==> src/rtl/axi_rd_stride_master.sv <==
// AXI4 read master that turns one strided command into cmd_num equally spaced AR bursts
// and streams the returned R beats to the LSU through a small in-order FIFO.
module axi_rd_stride_master #(
    parameter int ID_WIDTH   = 4,
    parameter int ADDR_WIDTH = 10,
    parameter int DATA_WIDTH = 64,
    parameter int CNT_WIDTH  = 4,
    parameter int OUTSTD     = 16,
    parameter int RBUF_DEPTH = 4
) (
    input  logic                  clk,
    input  logic                  rst,
    input  logic                  cmd_vld,
    output logic                  cmd_rdy,
    input  logic [ADDR_WIDTH-1:0] cmd_addr,
    input  logic [ADDR_WIDTH-1:0] cmd_stride,
    input  logic [CNT_WIDTH-1:0]  cmd_num,
    input  logic [7:0]            cmd_len,
    input  logic [2:0]            cmd_size,
    input  logic [1:0]            cmd_burst,
    output logic                  cmd_done,
    output logic                  cmd_err,
    output logic [ID_WIDTH-1:0]   ARID,
    output logic [ADDR_WIDTH-1:0] ARADDR,
    output logic [7:0]            ARLEN,
    output logic [2:0]            ARSIZE,
    output logic [1:0]            ARBURST,
    output logic [3:0]            ARREGION,
    output logic                  ARVALID,
    input  logic                  ARREADY,
    input  logic [ID_WIDTH-1:0]   RID,
    input  logic [DATA_WIDTH-1:0] RDATA,
    input  logic [1:0]            RRESP,
    input  logic                  RLAST,
    input  logic                  RVALID,
    output logic                  RREADY,
    output logic                  lsu_rvld,
    input  logic                  lsu_rrdy,
    output logic [ID_WIDTH-1:0]   lsu_rid,
    output logic [DATA_WIDTH-1:0] lsu_rdata,
    output logic [1:0]            lsu_rresp,
    output logic                  lsu_rlast
);

    localparam int OW = $clog2(OUTSTD + 1);
    localparam int PW = (RBUF_DEPTH > 1) ? $clog2(RBUF_DEPTH) : 1;
    localparam int FW = PW + 1;
    localparam logic [OW-1:0] OUTSTD_MAX = OW'(OUTSTD);
    localparam logic [FW-1:0] RBUF_FULL  = FW'(RBUF_DEPTH);

    typedef enum logic [1:0] {IDLE, ISSUE, DRAIN} state_e;

    typedef struct packed {
        logic [ID_WIDTH-1:0]   id;
        logic [DATA_WIDTH-1:0] data;
        logic [1:0]            resp;
        logic                  last;
    } rbeat_t;

    state_e                 state_q, state_d;
    logic [CNT_WIDTH-1:0]   issued_q, issued_d;
    logic [CNT_WIDTH-1:0]   num_q, num_d;
    logic [ADDR_WIDTH-1:0]  stride_q, stride_d;
    logic [ADDR_WIDTH-1:0]  araddr_q, araddr_d;
    logic [ID_WIDTH-1:0]    arid_q, arid_d;
    logic [7:0]             arlen_q, arlen_d;
    logic [2:0]             arsize_q, arsize_d;
    logic [1:0]             arburst_q, arburst_d;
    logic [OW-1:0]          outstd_q, outstd_d;
    logic                   err_q, err_d;
    logic                   done_q, done_d;
    logic                   done_err_q, done_err_d;
    logic [PW-1:0]          wr_ptr_q, rd_ptr_q;
    logic [FW-1:0]          cnt_q, cnt_d;
    rbeat_t                 mem_q [RBUF_DEPTH];
    rbeat_t                 head;

    logic arvalid, ar_hs, rready, r_hs, r_last_hs, push, pop;

    assign arvalid   = (state_q == ISSUE) && (outstd_q < OUTSTD_MAX);
    assign ar_hs     = arvalid && ARREADY;
    // RREADY follows FIFO space only; beats are accepted in any state.
    assign rready    = !rst && (cnt_q != RBUF_FULL);
    assign r_hs      = RVALID && rready;
    assign r_last_hs = r_hs && RLAST && (outstd_q != '0);
    assign push      = r_hs;
    assign pop       = lsu_rvld && lsu_rrdy;
    assign cnt_d     = cnt_q + FW'(push) - FW'(pop);

    always_comb begin
        // NOTE: every variable gets a default first, so no branch can leave one unassigned and infer a latch.
        state_d    = state_q;
        issued_d   = issued_q;
        num_d      = num_q;
        stride_d   = stride_q;
        araddr_d   = araddr_q;
        arid_d     = arid_q;
        arlen_d    = arlen_q;
        arsize_d   = arsize_q;
        arburst_d  = arburst_q;
        err_d      = err_q;
        done_d     = 1'b0;
        done_err_d = 1'b0;
        outstd_d   = outstd_q + OW'(ar_hs) - OW'(r_last_hs);

        // A beat with no burst in flight is stray and poisons the command like SLVERR/DECERR.
        if (r_hs && (RRESP[1] || (outstd_q == '0))) err_d = 1'b1;

        if (ar_hs) begin
            issued_d = issued_q + 1'b1;
            araddr_d = araddr_q + stride_q;
            arid_d   = arid_q + 1'b1;
        end

        case (state_q)
            IDLE: begin
                if (cmd_vld) begin
                    num_d     = cmd_num;
                    stride_d  = cmd_stride;
                    araddr_d  = cmd_addr;
                    arlen_d   = cmd_len;
                    arsize_d  = cmd_size;
                    arburst_d = cmd_burst;
                    issued_d  = '0;
                    err_d     = 1'b0;
                    if (cmd_num == '0) done_d = 1'b1;
                    else               state_d = ISSUE;
                end
            end
            ISSUE: begin
                if (ar_hs && (issued_q == num_q - 1'b1)) state_d = DRAIN;
            end
            DRAIN: begin
                if ((outstd_q == '0) && (cnt_q == '0)) begin
                    state_d    = IDLE;
                    done_d     = 1'b1;
                    done_err_d = err_d;
                end
            end
            default: state_d = IDLE;
        endcase
    end

    always_ff @(posedge clk or posedge rst) begin
        if (rst) begin
            state_q    <= IDLE;
            issued_q   <= '0;
            num_q      <= '0;
            stride_q   <= '0;
            araddr_q   <= '0;
            arid_q     <= '0;
            arlen_q    <= '0;
            arsize_q   <= '0;
            arburst_q  <= '0;
            outstd_q   <= '0;
            err_q      <= 1'b0;
            done_q     <= 1'b0;
            done_err_q <= 1'b0;
            wr_ptr_q   <= '0;
            rd_ptr_q   <= '0;
            cnt_q      <= '0;
        end else begin
            // NOTE: non-blocking so every register samples the pre-edge value of the others.
            state_q    <= state_d;
            issued_q   <= issued_d;
            num_q      <= num_d;
            stride_q   <= stride_d;
            araddr_q   <= araddr_d;
            arid_q     <= arid_d;
            arlen_q    <= arlen_d;
            arsize_q   <= arsize_d;
            arburst_q  <= arburst_d;
            outstd_q   <= outstd_d;
            err_q      <= err_d;
            done_q     <= done_d;
            done_err_q <= done_err_d;
            cnt_q      <= cnt_d;
            if (push) wr_ptr_q <= wr_ptr_q + 1'b1;
            if (pop)  rd_ptr_q <= rd_ptr_q + 1'b1;
        end
    end

    // NOTE: FIFO storage is not reset; the head is masked to zero whenever the FIFO is empty.
    always_ff @(posedge clk) begin
        if (push) mem_q[wr_ptr_q] <= {RID, RDATA, RRESP, RLAST};
    end

    assign lsu_rvld  = (cnt_q != '0);
    assign head      = lsu_rvld ? mem_q[rd_ptr_q] : '0;
    assign lsu_rid   = head.id;
    assign lsu_rdata = head.data;
    assign lsu_rresp = head.resp;
    assign lsu_rlast = head.last;

    assign cmd_rdy  = (state_q == IDLE);
    assign cmd_done = done_q;
    assign cmd_err  = done_err_q;
    assign ARVALID  = arvalid;
    assign ARID     = arid_q;
    assign ARADDR   = araddr_q;
    assign ARLEN    = arlen_q;
    assign ARSIZE   = arsize_q;
    assign ARBURST  = arburst_q;
    assign ARREGION = 4'h0;
    assign RREADY   = rready;

endmodule
==> config.mk <==
export PLATFORM = ihp-sg13g2
export DESIGN_NAME = axi_rd_stride_master
export DESIGN_NICKNAME = d
export VERILOG_FILES = /design/src/rtl/axi_rd_stride_master.sv
export SDC_FILE = /design/constraint.sdc
export NUM_CORES = 1
export LEC_CHECK = 0
export BUFFER_PORTS_ARGS = -buffer_cell sg13g2_buf_4
export CAP_MARGIN = 30
export CORE_AREA = 18 18 301 304
export CTS_CLUSTER_DIAMETER = 50
export DETAILED_ROUTE_END_ITERATION = 16
export DIE_AREA = 0 0 319 322
export PLACE_DENSITY = 0.53
export SETUP_SLACK_MARGIN = 0.4
export SLEW_MARGIN = 20
export SYNTH_ARGS = -nofsm -noshare
export SYNTH_HDL_FRONTEND = slang
export SYNTH_SLANG_ARGS = --single-unit
==> constraint.sdc <==
create_clock -name clk -period 3.3 [get_ports clk]
set_input_delay 0.66 -clock clk [delete_from_list [all_inputs] [get_ports clk]]
set_output_delay 0.66 -clock clk [all_outputs]
set_load 0.05 [all_outputs]
==> results.ini, run 1 <==
[status]
status=complete, but fails checks
violations=fanout limit

[clock_network]
ctsLongestPathBuffers=3
ctsHoldBuffers=0
cts.sink_count=346
clk_pin_slew_ns=0.02
cts_root_buf=buf_16
cts_resized=0
post-cts-setup-buffers=0
cts_tree=done
cts_buffers=75
cts_htree_levels=4
clock_latency_ns=0.31

[sta]
fin_tns_setup_ns=0
fin_crit_sh_pct=73.9
worstMarginPinSlew_ns=0.422
setup_viol=0
period_minus_slack_ns=2.44
slew_violations=0
final-hold-violation-count=0
clock_skew_ns=0.00771
timing.fmax_mhz=410
rsz0062_at_grt=false
worst_slew_margin_rel_pct=83.2
drv_fanout=1

[pwr]
combPwrFrac_pct=33.6
vdd.ir_drop.worst_v=0.00500
p_switching_mw=6.03
p_int_mw=16.2
powerDensity_nw_per_um2=572
p_clk_share_pct=24.4
sw_frac_of_total_pct=27.1
leakagePower_nw=2910
power_frac_seq_pct=42.0

[grt]
grt_usage_pct=6.98
overflow=0
grt_pass1_vias=11300
grt_pass1_wl_mm=83.0
antenna_found_initial=0
grt_max_degree=17

[placement]
gp_congestion=0.530
hpwlAfterDp_mm=41.5
port_buffers=217
place_area_um2=34700

[floorplan]
io_pins=222
die_area_um2=103000
core_um2=80200
dieHeight_um=322
rows=75
taps=0
start_util_pct=36.7
die_w_um=319

[worst_setup_path]
worstReg2RegStart=cnt_q[0]
rrSetupSlack_ns=1.30
critical_path.startpoint=rd_ptr_q[0]
worst_ep_required_time_ns=2.64
crit_path_max_fanout=7
crit_arrival_ns=1.78
worstReg2RegEnd=mem_q[1][34]
path_class=flop to primary output
reg2reg_depth=9
worstSetupEndpointType=primary output
cp-start-kind=flop

[route]
route.metal4.wl_um=92
post-route-drc-count=0
wl_metal2_mm=27.9
viasPerCell=5.52
metal3_length_mm=26.4
final_antenna_net_count=0
wl_mm=54.4
wl_per_cell_um=30.0
drt_iter0_drc=353
dr.pass1.iters=4
route.vias.total=10000

[flow_run]
drv_cap=0

[yosys]
ys.flop_type=dfrbpq_1
synth_area_per_cell_um2=25.2
synthCells=1169
synth.distinct_cells=34
ys.warnings.count=1
synthesis.area_um2=29400
ys_seq_area_share_pct=57.6
ys_seq_elements=346

[cells_and_area]
diodes=0
drive_above_1_share_pct=18.5
areaGrowthSynthToFinish_pct=32.1
fillers=4378
final_nets=1886
design_area_um2=38800

[hold_path]
min_path_type=flop to flop
min_from=ARID[3]
hold-path-endpoint=ARID[3]
hold_depth=1

==> sequential cells by signal (all words and copies together) (netlist names), 2 cells and up <==
signal,flops
ARADDR,10
ARBURST,2
ARID,4
ARLEN,8
ARSIZE,3
cnt_q,3
issued_q,4
mem_q,284
num_q,4
outstd_q,5
rd_ptr_q,2
state_q,2
stride_q,10
wr_ptr_q,2
==> how the worst max path moves through the flow <==
stage                    endpoint  slack (ns)  cells after the start
floorplan            lsu_rdata[0]        1.31                      4
global placement     mem_q[1][30]        0.89                      9
detailed placement   mem_q[1][26]        0.83                      9
CTS                 lsu_rdata[40]        0.74                      5
global route        lsu_rdata[40]        0.65                      5
finish              lsu_rdata[40]        0.86                      5
==> cells in the final DEF (no fill, tap or decap), types with 18 or more instances in the layout <==
cell / count
a21oi_1: 18
buf_1: 111
buf_16: 83
buf_4: 219
dfrbpq_1: 346
inv_1: 28
mux2_1: 312
mux4_1: 71
nand2_1: 35
nor2_1: 37
nor2b_1: 76
o21ai_1: 24
tiehi: 284
==> synthesized netlist by cell type (2+ instances only) <==
library cell  instances  area share, %
and4_1                2          0.099
nand4_1              10           0.37
nor2b_1              76            2.3
or2_1                 6           0.19
nor3_1                7           0.22
nor4_1                5           0.19
and3_1                2          0.086
xnor2_1              17           0.84
inv_1                18           0.33
buf_1                73            1.8
nand3_1              15           0.46
dfrbpq_1            346             58
o21ai_1              24           0.74
a22oi_1              11           0.41
or4_1                 3           0.15
a21oi_1              18           0.56
nand2_1              35           0.86
mux4_1               71            9.2
nand2b_1              6           0.19
nand3b_1              3           0.13
or3_1                 2          0.086
xor2_1               10           0.49
buf_8                 2           0.16
buf_4                 3           0.15
buf_2                19           0.59
a221oi_1             14           0.69
mux2_1              312             19
nor2_1               37           0.91
and2_1               12           0.37
a21o_1                6           0.26
==> cell families after synthesis <==
kind of cell / synth area share [%]
simple gates: 6.64
buf+inv: 3.18
mux: 28.5
flops: 57.6
other cells: 0.0493
xor+xnor: 1.33
compound gates: 2.65
==> power groups by stage <==
stage / clock network, mW / registers, mW / logic, mW
2_1_floorplan: 0 / 9.29 / 5.36
3_3_place_gp: 0 / 9.40 / 7.51
3_5_place_dp: 0 / 9.41 / 7.56
4_1_cts: 5.49 / 9.38 / 7.59
5_1_grt: 5.67 / 9.54 / 8.00
6_report: 5.43 / 9.35 / 7.46
==> worst max-delay path: stages (launching register included) <==
cell	delay, ns
dfrbpq_1	0.33
buf_4	0.22
buf_1	0.33
mux4_1	0.25
nor2b_1	0.17
buf_4	0.18
==> final cells by class <==
| cell class | instances | area [um^2] | area share (%) |
|---|---|---|---|
| sequential | 346 | 17000 | 43.6 |
| multi-input combinational | 705 | 11500 | 29.6 |
| timing repair buffer | 338 | 4060 | 10.4 |
| clock buffer | 91 | 3950 | 10.2 |
| tie | 288 | 2090 | 5.38 |
| clock inverter | 26 | 185 | 0.476 |
| inverter | 18 | 98.0 | 0.252 |
==> per-stage QoR <==
| step | utilization, % | setup slack, ns | hold slack, ns | instances | power (mW) |
|---|---|---|---|---|---|
| final | 48.5 | 0.860 | 0.284 | 1812 | 22.2 |
| after CTS | 48.5 | 0.744 | 0.287 | 1812 | 22.5 |
| after detailed placement | 43.3 | 0.833 | 0.281 | 1695 | 17.0 |
| after global placement | 43.3 | 0.888 | 0.274 | 1695 | 16.9 |
| after global routing | 48.5 | 0.654 | 0.303 | 1812 | 23.2 |
| after floorplan | - | 1.31 | 0.263 | 1455 | 14.7 |
==> layer usage <==
metal	vias to the layer above	track usage, %	part of all wire (%)
Metal3	37	12.3	48
Metal2	4436	16.0	51
Metal5	-	0	0
Metal4	0	0	0.17
Metal1	5533	-	-
Note: power is estimated with default switching activity, not from simulation.
==> run 2: changes to the inputs <==
--- a/config.mk
+++ b/config.mk
@@ -5,13 +5,14 @@
 export SDC_FILE = /design/constraint.sdc
 export NUM_CORES = 1
 export LEC_CHECK = 0
+export ABC_AREA = 1
 export BUFFER_PORTS_ARGS = -buffer_cell sg13g2_buf_4
 export CAP_MARGIN = 30
-export CORE_AREA = 18 18 301 304
+export CORE_AREA = 18 18 302 305
 export CTS_CLUSTER_DIAMETER = 50
 export DETAILED_ROUTE_END_ITERATION = 16
-export DIE_AREA = 0 0 319 322
-export PLACE_DENSITY = 0.53
+export DIE_AREA = 0 0 320 323
+export PLACE_DENSITY = 0.55
 export SETUP_SLACK_MARGIN = 0.4
 export SLEW_MARGIN = 20
 export SYNTH_ARGS = -nofsm -noshare
==> constraint.sdc (replaced) <==
create_clock -name clk -period 2.1 [get_ports clk]
set_input_delay 0.42 -clock clk [delete_from_list [all_inputs] [get_ports clk]]
set_output_delay 0.42 -clock clk [all_outputs]
set_load 0.05 [all_outputs]
==> run 2 against run 1 <==
Compared with the run above: the run still ends with fanout limit unresolved; via count increased by 37%; sequential share of layout area decreased by 3.4 points; non-clock buffer count increased by 122; critical path type unchanged; critical endpoint is now lsu_rdata[48].
==> results.ini, run 2 <==
[status]
status=complete, but fails checks
violations=fanout limit

[floorplan]
rows=75  ; unchanged
taps=0  ; unchanged
start_util_pct=36.7  ; about the same
die_w_um=320  ; +0.31%
die_area_um2=103000  ; +0.63%
dieHeight_um=323  ; +0.31%
io_pins=222  ; unchanged
core_um2=80400  ; +0.34%

[worst_setup_path]
crit_path_frequent_cell=buf_16
worst_ep_required_time_ns=1.68  ; -0.96 ns
crit_path_max_fanout=7  ; unchanged
critPathTopFamily=buffers and inverters
crit_arrival_ns=1.23  ; -0.55 ns
cp-start-kind=flop
reg2reg_depth=20  ; +11
worstSetupEndpointType=primary output
crit_buf_inv=5  ; +2
cpPeakStageDelay_ns=0.21  ; -0.12 ns
slowest_stage=dfrbpq_2
path_class=flop to primary output
cp_num_cells=8  ; +3
worstPathCellList=inv_4, buf_16, buf_16, buf_16, nand2b_1, nand3_1, a21oi_2, buf_8

[sta]
fin_crit_sh_pct=78.7
setup_viol=0  ; unchanged
drv_fanout=1  ; unchanged
fin_tns_setup_ns=0  ; unchanged
rsz0062_at_grt=true
worst_slew_margin_rel_pct=85.4  ; +2.2 points
final-hold-violation-count=0  ; unchanged
slew_violations=0  ; unchanged
period_minus_slack_ns=1.65
clock_skew_ns=0.00709  ; -0.000615 ns
timing.fmax_mhz=605
worstMarginPinSlew_ns=0.366  ; -0.0552 ns
setup_ws_ns=0.448  ; -0.412 ns

[yosys]
synth_most_common_cell=o21ai_1
ys.warnings.count=1  ; unchanged
synth.distinct_cells=28  ; -18%
yosysTopAreaCell=dfrbpq_1
synth_area_per_cell_um2=16.0  ; -36%
synth.area.top_cells=dfrbpq_1 57%, o21ai_1 11%, nand2_1 8.1%
ys.flop_type=dfrbpq_1
synth_common_cells=370 x o21ai_1, 346 x dfrbpq_1, 331 x nand2_1
synth_top_area_share_pct=57.4  ; -0.22 points
synthCells=1840  ; +57%
synthesis.area_um2=29500  ; +0.38%
ys_seq_area_share_pct=57.4  ; -0.22 points
ys_seq_elements=346  ; unchanged

[placement]
hpwlAfterDp_mm=47.3  ; +14%
port_buffers=217  ; unchanged
gp_congestion=0.526  ; -0.87%
dp_slack_ns=0.309  ; -0.524 ns

[pwr]
powerDensity_nw_per_um2=887  ; +55%
vdd.ir_drop.worst_v=0.0159  ; +220%
leakagePower_nw=2730  ; -6.1%

[clock_network]
cts_root_buf=buf_16
ctsLongestPathBuffers=3  ; unchanged
cts.sink_count=346  ; unchanged
cts_htree_levels=4  ; unchanged
cts_tree=done
clock_latency_ns=0.31  ; about the same
cts_buffers=79  ; +5.3%
ctsHoldBuffers=0  ; unchanged
clk_pin_slew_ns=0.02  ; about the same

[cells_and_area]
seq_area_um2=17000  ; about the same
final_nets=2653  ; +41%
regMostFlops=mem_q
diodes=0  ; unchanged
fillers=4538  ; +3.7%
multi_input_area_um2=11400  ; -1.4%
areaGrowthSynthToFinish_pct=42.8
largest_register_ff_count=284  ; unchanged
mostFrequentLayoutCells=370 x o21ai_1, 338 x dfrbpq_1, 330 x nand2_1
drive_above_1_share_pct=21.9  ; +3.4 points
final_common_cell=o21ai_1

[grt]
grt_pass1_wl_mm=96.4  ; +16%
overflow=0  ; unchanged
antenna_found_initial=0  ; unchanged
grt_pass1_vias=14500  ; +29%
grt_usage_pct=7.81  ; +0.83 points
grt_max_degree=17  ; unchanged

[route]
wl_mm=62.3  ; +14%
drt_iter0_drc=519  ; +47%
post-route-drc-count=0  ; unchanged
viasPerCell=5.32  ; -3.7%
final_antenna_net_count=0  ; unchanged
dr.pass1.iters=6  ; +2
wl_metal2_mm=34.3  ; +23%
route.vias.total=13700  ; +37%
wl_per_cell_um=24.2  ; -19%
route.metal4.wl_um=553  ; +500%
metal3_length_mm=27.4  ; +3.9%

[flow_run]
drv_cap=0  ; unchanged

[hold_path]
min_path_type=primary input to flop
hold_depth=3  ; +2

-- run 2: logic make-up (layout without fill, tap and decap cells) --
kind of cell | count (synthesis) | count (layout) | synth area share [%]
compound gates | 529 | 529 | 16.3
xor+xnor | 30 | 30 | 1.47
buf+inv | 290 | 739 | 6.17
flops | 346 | 346 | 57.4
mux | 26 | 26 | 1.60
other cells | 2 | 288 | 0.0492
simple gates | 617 | 617 | 17.0
-- run 2: cell type report --
cell class	instances	share of cell area [%]
clock buffers	95	9.65
clock inverters	22	0.349
inverters	162	2.15
multi-input cells	1202	26.9
flip-flops and latches	346	40.2
tie cells	288	4.96
repair buffers	460	15.7
-- run 2: path summary, 6_finish.rpt --
path | from | end | slack (ns)
max in group asynchronous | rst | wr_ptr_q[0] | 1.22
worst min-delay path | cmd_addr[9] | ARADDR[9] | 0.28
min in group asynchronous | rst | cnt_q[1] | 0.53
worst max register to register | stride_q[0] | ARADDR[9] | 0.55
worst min register to register | ARID[3] | ARID[3] | 0.28
worst max-delay path | rd_ptr_q[0] | lsu_rdata[48] | 0.45
-- run 2: metrics by stage --
stage / total power [mW] / std cells / utilization, % / area, um^2 / hold WS, ns
floorplan: 21.5 / 2126 / - / 31600 / 0.266
global placement: 25.6 / 2442 / 44.3 / 35600 / 0.274
detailed placement: 25.8 / 2443 / 44.3 / 35600 / 0.279
CTS: 36.6 / 2562 / 51.2 / 41200 / 0.225
global route: 39.2 / 2575 / 52.4 / 42200 / 0.239
finish: 37.4 / 2575 / 52.4 / 42200 / 0.279
-- run 2: worst reg2reg max path: cells and delay by family, from the launching register on --
family             cells  stage delay [ns]
and+or+nand+nor       19             1.08
DFF                    1             0.20
AOI/OAI and AO/OA      1             0.17
-- run 2: layer usage --
metal | share of wire [%] | track usage [%]
Metal5 | 0 | 0
Metal3 | 44 | 12.9
Metal4 | 0.89 | 0
Metal2 | 55 | 19.0
-- run 2: power breakdown --
part | internal [mW] | switching [mW]
combinational | 6.66 | 7.77
sequential | 13.1 | 1.11
clock | 6.22 | 2.49
-- run 2: repair_timing --
action	CTS	global route
endpoints found under the setup margin	71	99
setup buffers	2	13
gates resized for setup	230	125
hold endpoints to repair	0	0
cloned	0	0
pin swaps	16	59
==> run 3: changes to the inputs <==
--- a/config.mk
+++ b/config.mk
@@ -5,14 +5,14 @@
 export SDC_FILE = /design/constraint.sdc
 export NUM_CORES = 1
 export LEC_CHECK = 0
-export ABC_AREA = 1
+export ABC_AREA = 0
 export BUFFER_PORTS_ARGS = -buffer_cell sg13g2_buf_4
 export CAP_MARGIN = 30
-export CORE_AREA = 18 18 302 305
+export CORE_AREA = 18 18 301 304
 export CTS_CLUSTER_DIAMETER = 50
 export DETAILED_ROUTE_END_ITERATION = 16
-export DIE_AREA = 0 0 320 323
-export PLACE_DENSITY = 0.55
+export DIE_AREA = 0 0 319 322
+export PLACE_DENSITY = 0.53
 export SETUP_SLACK_MARGIN = 0.4
 export SLEW_MARGIN = 20
 export SYNTH_ARGS = -nofsm -noshare
==> constraint.sdc (replaced) <==
create_clock -name clk -period 1.7 [get_ports clk]
set_input_delay 0.34 -clock clk [delete_from_list [all_inputs] [get_ports clk]]
set_output_delay 0.34 -clock clk [all_outputs]
set_load 0.05 [all_outputs]
==> run 3 against run 2 <==
Compared with the run above: the run still ends with fanout limit unresolved; via count down 24%; sequential share of layout area down 0.48 points; combinational power up 26%; worst hold slack worse by 0.094 ns; final cell count down 26%; global-route usage down 0.59 points; count of clock-buffer cells in the layout up 22; register-to-register slack worse by 0.28 ns; critical path depth down 3; critical path type unchanged; critical endpoint is now lsu_rdata[41].
==> results.ini, run 3 (synthesis gave the netlist of run 1 again) <==
[status]
status=complete, but fails checks
violations=fanout limit

[worst_setup_path]
path_class=flop to primary output
crit_buf_inv=3  ; -2
worst_ep_required_time_ns=1.36  ; -0.32 ns
worstReg2RegEnd=ARADDR[5]
reg2reg_depth=11  ; -45%
critPathTopFamily=buffers and inverters
crit_path_frequent_cell=buf_16
crit_arrival_ns=1.25  ; +0.02 ns
worstReg2RegStart=stride_q[1]
slowest_stage=dfrbpq_2
worstSetupEndpointType=primary output
rrSetupSlack_ns=0.27  ; -0.28 ns
worstPathCellList=buf_16, buf_16, mux4_1, nor2b_2, buf_8
cp-start-kind=flop
crit_path_max_fanout=8  ; +1
cpPeakStageDelay_ns=0.24  ; +0.03 ns

[clock_network]
ctsLongestPathBuffers=3  ; unchanged
clk_pin_slew_ns=0.02  ; about the same
cts.sink_count=346  ; unchanged
clock_latency_ns=0.32  ; about the same
cts_buffers=83  ; +5.1%
cts_tree=done
cts_root_buf=buf_16
cts_htree_levels=4  ; unchanged

[pwr]
leakagePower_nw=2770  ; +1.6%
p_int_mw=36.4  ; +40%
p_clk_share_pct=26.3  ; +3.0 points
combPwrFrac_pct=36.9  ; -1.7 points
p_total_mw=49.2  ; +32%
power_frac_seq_pct=36.8  ; -1.3 points
powerDensity_nw_per_um2=1150  ; +30%
vdd.ir_drop.worst_v=0.0147  ; -7.5%
sw_frac_of_total_pct=26.0  ; -4.4 points
p_switching_mw=12.8  ; +13%

[sta]
slew_violations=0  ; unchanged
final-hold-violation-count=0  ; unchanged
worstMarginPinSlew_ns=0.288  ; -0.0786 ns
fin_tns_setup_ns=0  ; unchanged
timing.fmax_mhz=628
fin_crit_sh_pct=93.7
drv_fanout=1  ; unchanged
hold_ws_ns=0.186  ; -0.0936 ns
worst_slew_margin_rel_pct=88.5  ; +3.1 points
period_minus_slack_ns=1.59
setup_ws_ns=0.108  ; -0.340 ns
setup_viol=0  ; unchanged
rsz0062_at_grt=true
clock_skew_ns=0.00545  ; -0.00164 ns

[hold_path]
hold_depth=3  ; unchanged
min_path_type=primary input to flop
hold-path-endpoint=stride_q[8]
min_from=cmd_stride[8]

[placement]
hpwlAfterDp_mm=42.0  ; -11%
place_area_um2=35500  ; -0.18%
gp_congestion=0.527  ; +0.32%
port_buffers=217  ; unchanged
dp_slack_ns=-0.0630  ; -0.372 ns
placed_cells=1710  ; -30%

[cells_and_area]
largest_register_ff_count=284  ; unchanged
design_area_um2=42700  ; +1.2%
final_common_cell=dfrbpq_1
post-route-util_pct=53.2  ; +0.82 points
areaGrowthSynthToFinish_pct=45.1
drive_above_1_share_pct=29.7  ; +7.8 points
final_nets=1950  ; -26%
diodes=0  ; unchanged
mostFrequentLayoutCells=337 x dfrbpq_1, 312 x mux2_1, 284 x tiehi
regMostFlops=mem_q
fin_cells=1896  ; -26%

[route]
viasPerCell=5.50  ; +3.5%
dr.pass1.iters=4  ; -2
wl_per_cell_um=29.8  ; +23%
final_antenna_net_count=0  ; unchanged
route.vias.total=10400  ; -24%
drt_iter0_drc=299  ; -42%
wl_mm=56.4  ; -9.5%
post-route-drc-count=0  ; unchanged

[floorplan]
die_w_um=319  ; -0.31%
core_um2=80200  ; -0.34%
dieHeight_um=322  ; -0.31%
rows=75  ; unchanged
taps=0  ; unchanged
die_area_um2=103000  ; -0.62%
start_util_pct=36.7  ; about the same
io_pins=222  ; unchanged

[grt]
overflow=0  ; unchanged
grt_pass1_vias=11800  ; -19%
grt_max_degree=17  ; unchanged
antenna_found_initial=0  ; unchanged
grt_usage_pct=7.22  ; -0.59 points
grt_pass1_wl_mm=86.2  ; -11%

[flow_run]
drv_cap=0  ; unchanged

==> run 3: changes by cell type in the layout (fill, tap and decap cells not counted), moves of 69 or more <==
cell	previous run	this run
nor2b_2	1	71
mux2_1	26	312
a21oi_2	108	3
nand2b_1	147	6
o21ai_1	370	24
nand3_1	84	15
mux4_1	0	71
buf_1	147	68
nand2_1	330	33
inv_1	169	25
==> run 3: timing repair <==
| action | in CTS | in global routing |
|---|---|---|
| hold buffers | 0 | 0 |
| setup buffers | 29 | 12 |
| gates cloned | 0 | 0 |
| resized for setup | 147 | 53 |
| pin swaps | 17 | 20 |
| setup endpoints to repair | 329 | 344 |
==> run 3: cell type report <==
| type | instances | area [um^2] |
|---|---|---|
| flip-flops and latches | 346 | 17000 |
| fillers | 4135 | 37500 |
| multi-input cells | 705 | 11900 |
| inverters | 18 | 105 |
| tie cells | 288 | 2090 |
| repair buffers | 394 | 6410 |
| clock inverters | 28 | 216 |
| clock buffers | 117 | 5020 |
==> run 3: worst reg2reg max path, stage by stage (launching register included) <==
cell      delay, ns
dfrbpq_2       0.20
buf_2          0.08
a22oi_1        0.07
o21ai_1        0.11
buf_1          0.10
a221oi_1       0.21
buf_1          0.13
buf_1          0.08
nor3_2         0.04
xnor2_1        0.12
or3_1          0.14
nand3_1        0.03
==> run 3: power by group through the flow <==
| stage | clock network [mW] | registers, mW | logic (mW) |
|---|---|---|---|
| finish | 12.9 | 18.1 | 18.2 |
| CTS | 13.1 | 18.2 | 18.0 |
| floorplan | 0 | 18.0 | 11.1 |
| global placement | 0 | 18.2 | 15.6 |
| global route | 13.4 | 18.5 | 19.3 |
| detailed placement | 0 | 18.2 | 15.7 |
==> run 3: worst max-delay path by stage <==
stage	start	end	cells after the start
2_1_floorplan	rd_ptr_q[0]	lsu_rdata[0]	4
3_3_place_gp	rst	mem_q[0][59]	9
3_5_place_dp	rst	mem_q[0][59]	9
4_1_cts	rd_ptr_q[0]	lsu_rdata[41]	5
5_1_grt	rd_ptr_q[0]	lsu_rdata[41]	5
6_report	rd_ptr_q[0]	lsu_rdata[41]	5
==> run 3: per-layer routing <==
| metal | vias up | global-route usage (%) | wire length [um] |
|---|---|---|---|
| Metal5 | - | 0 | 0 |
| Metal4 | 0 | 0 | 215 |
| Metal3 | 49 | 12.5 | 26700 |
| Metal2 | 4686 | 16.8 | 29500 |
| Metal1 | 5696 | - | - |
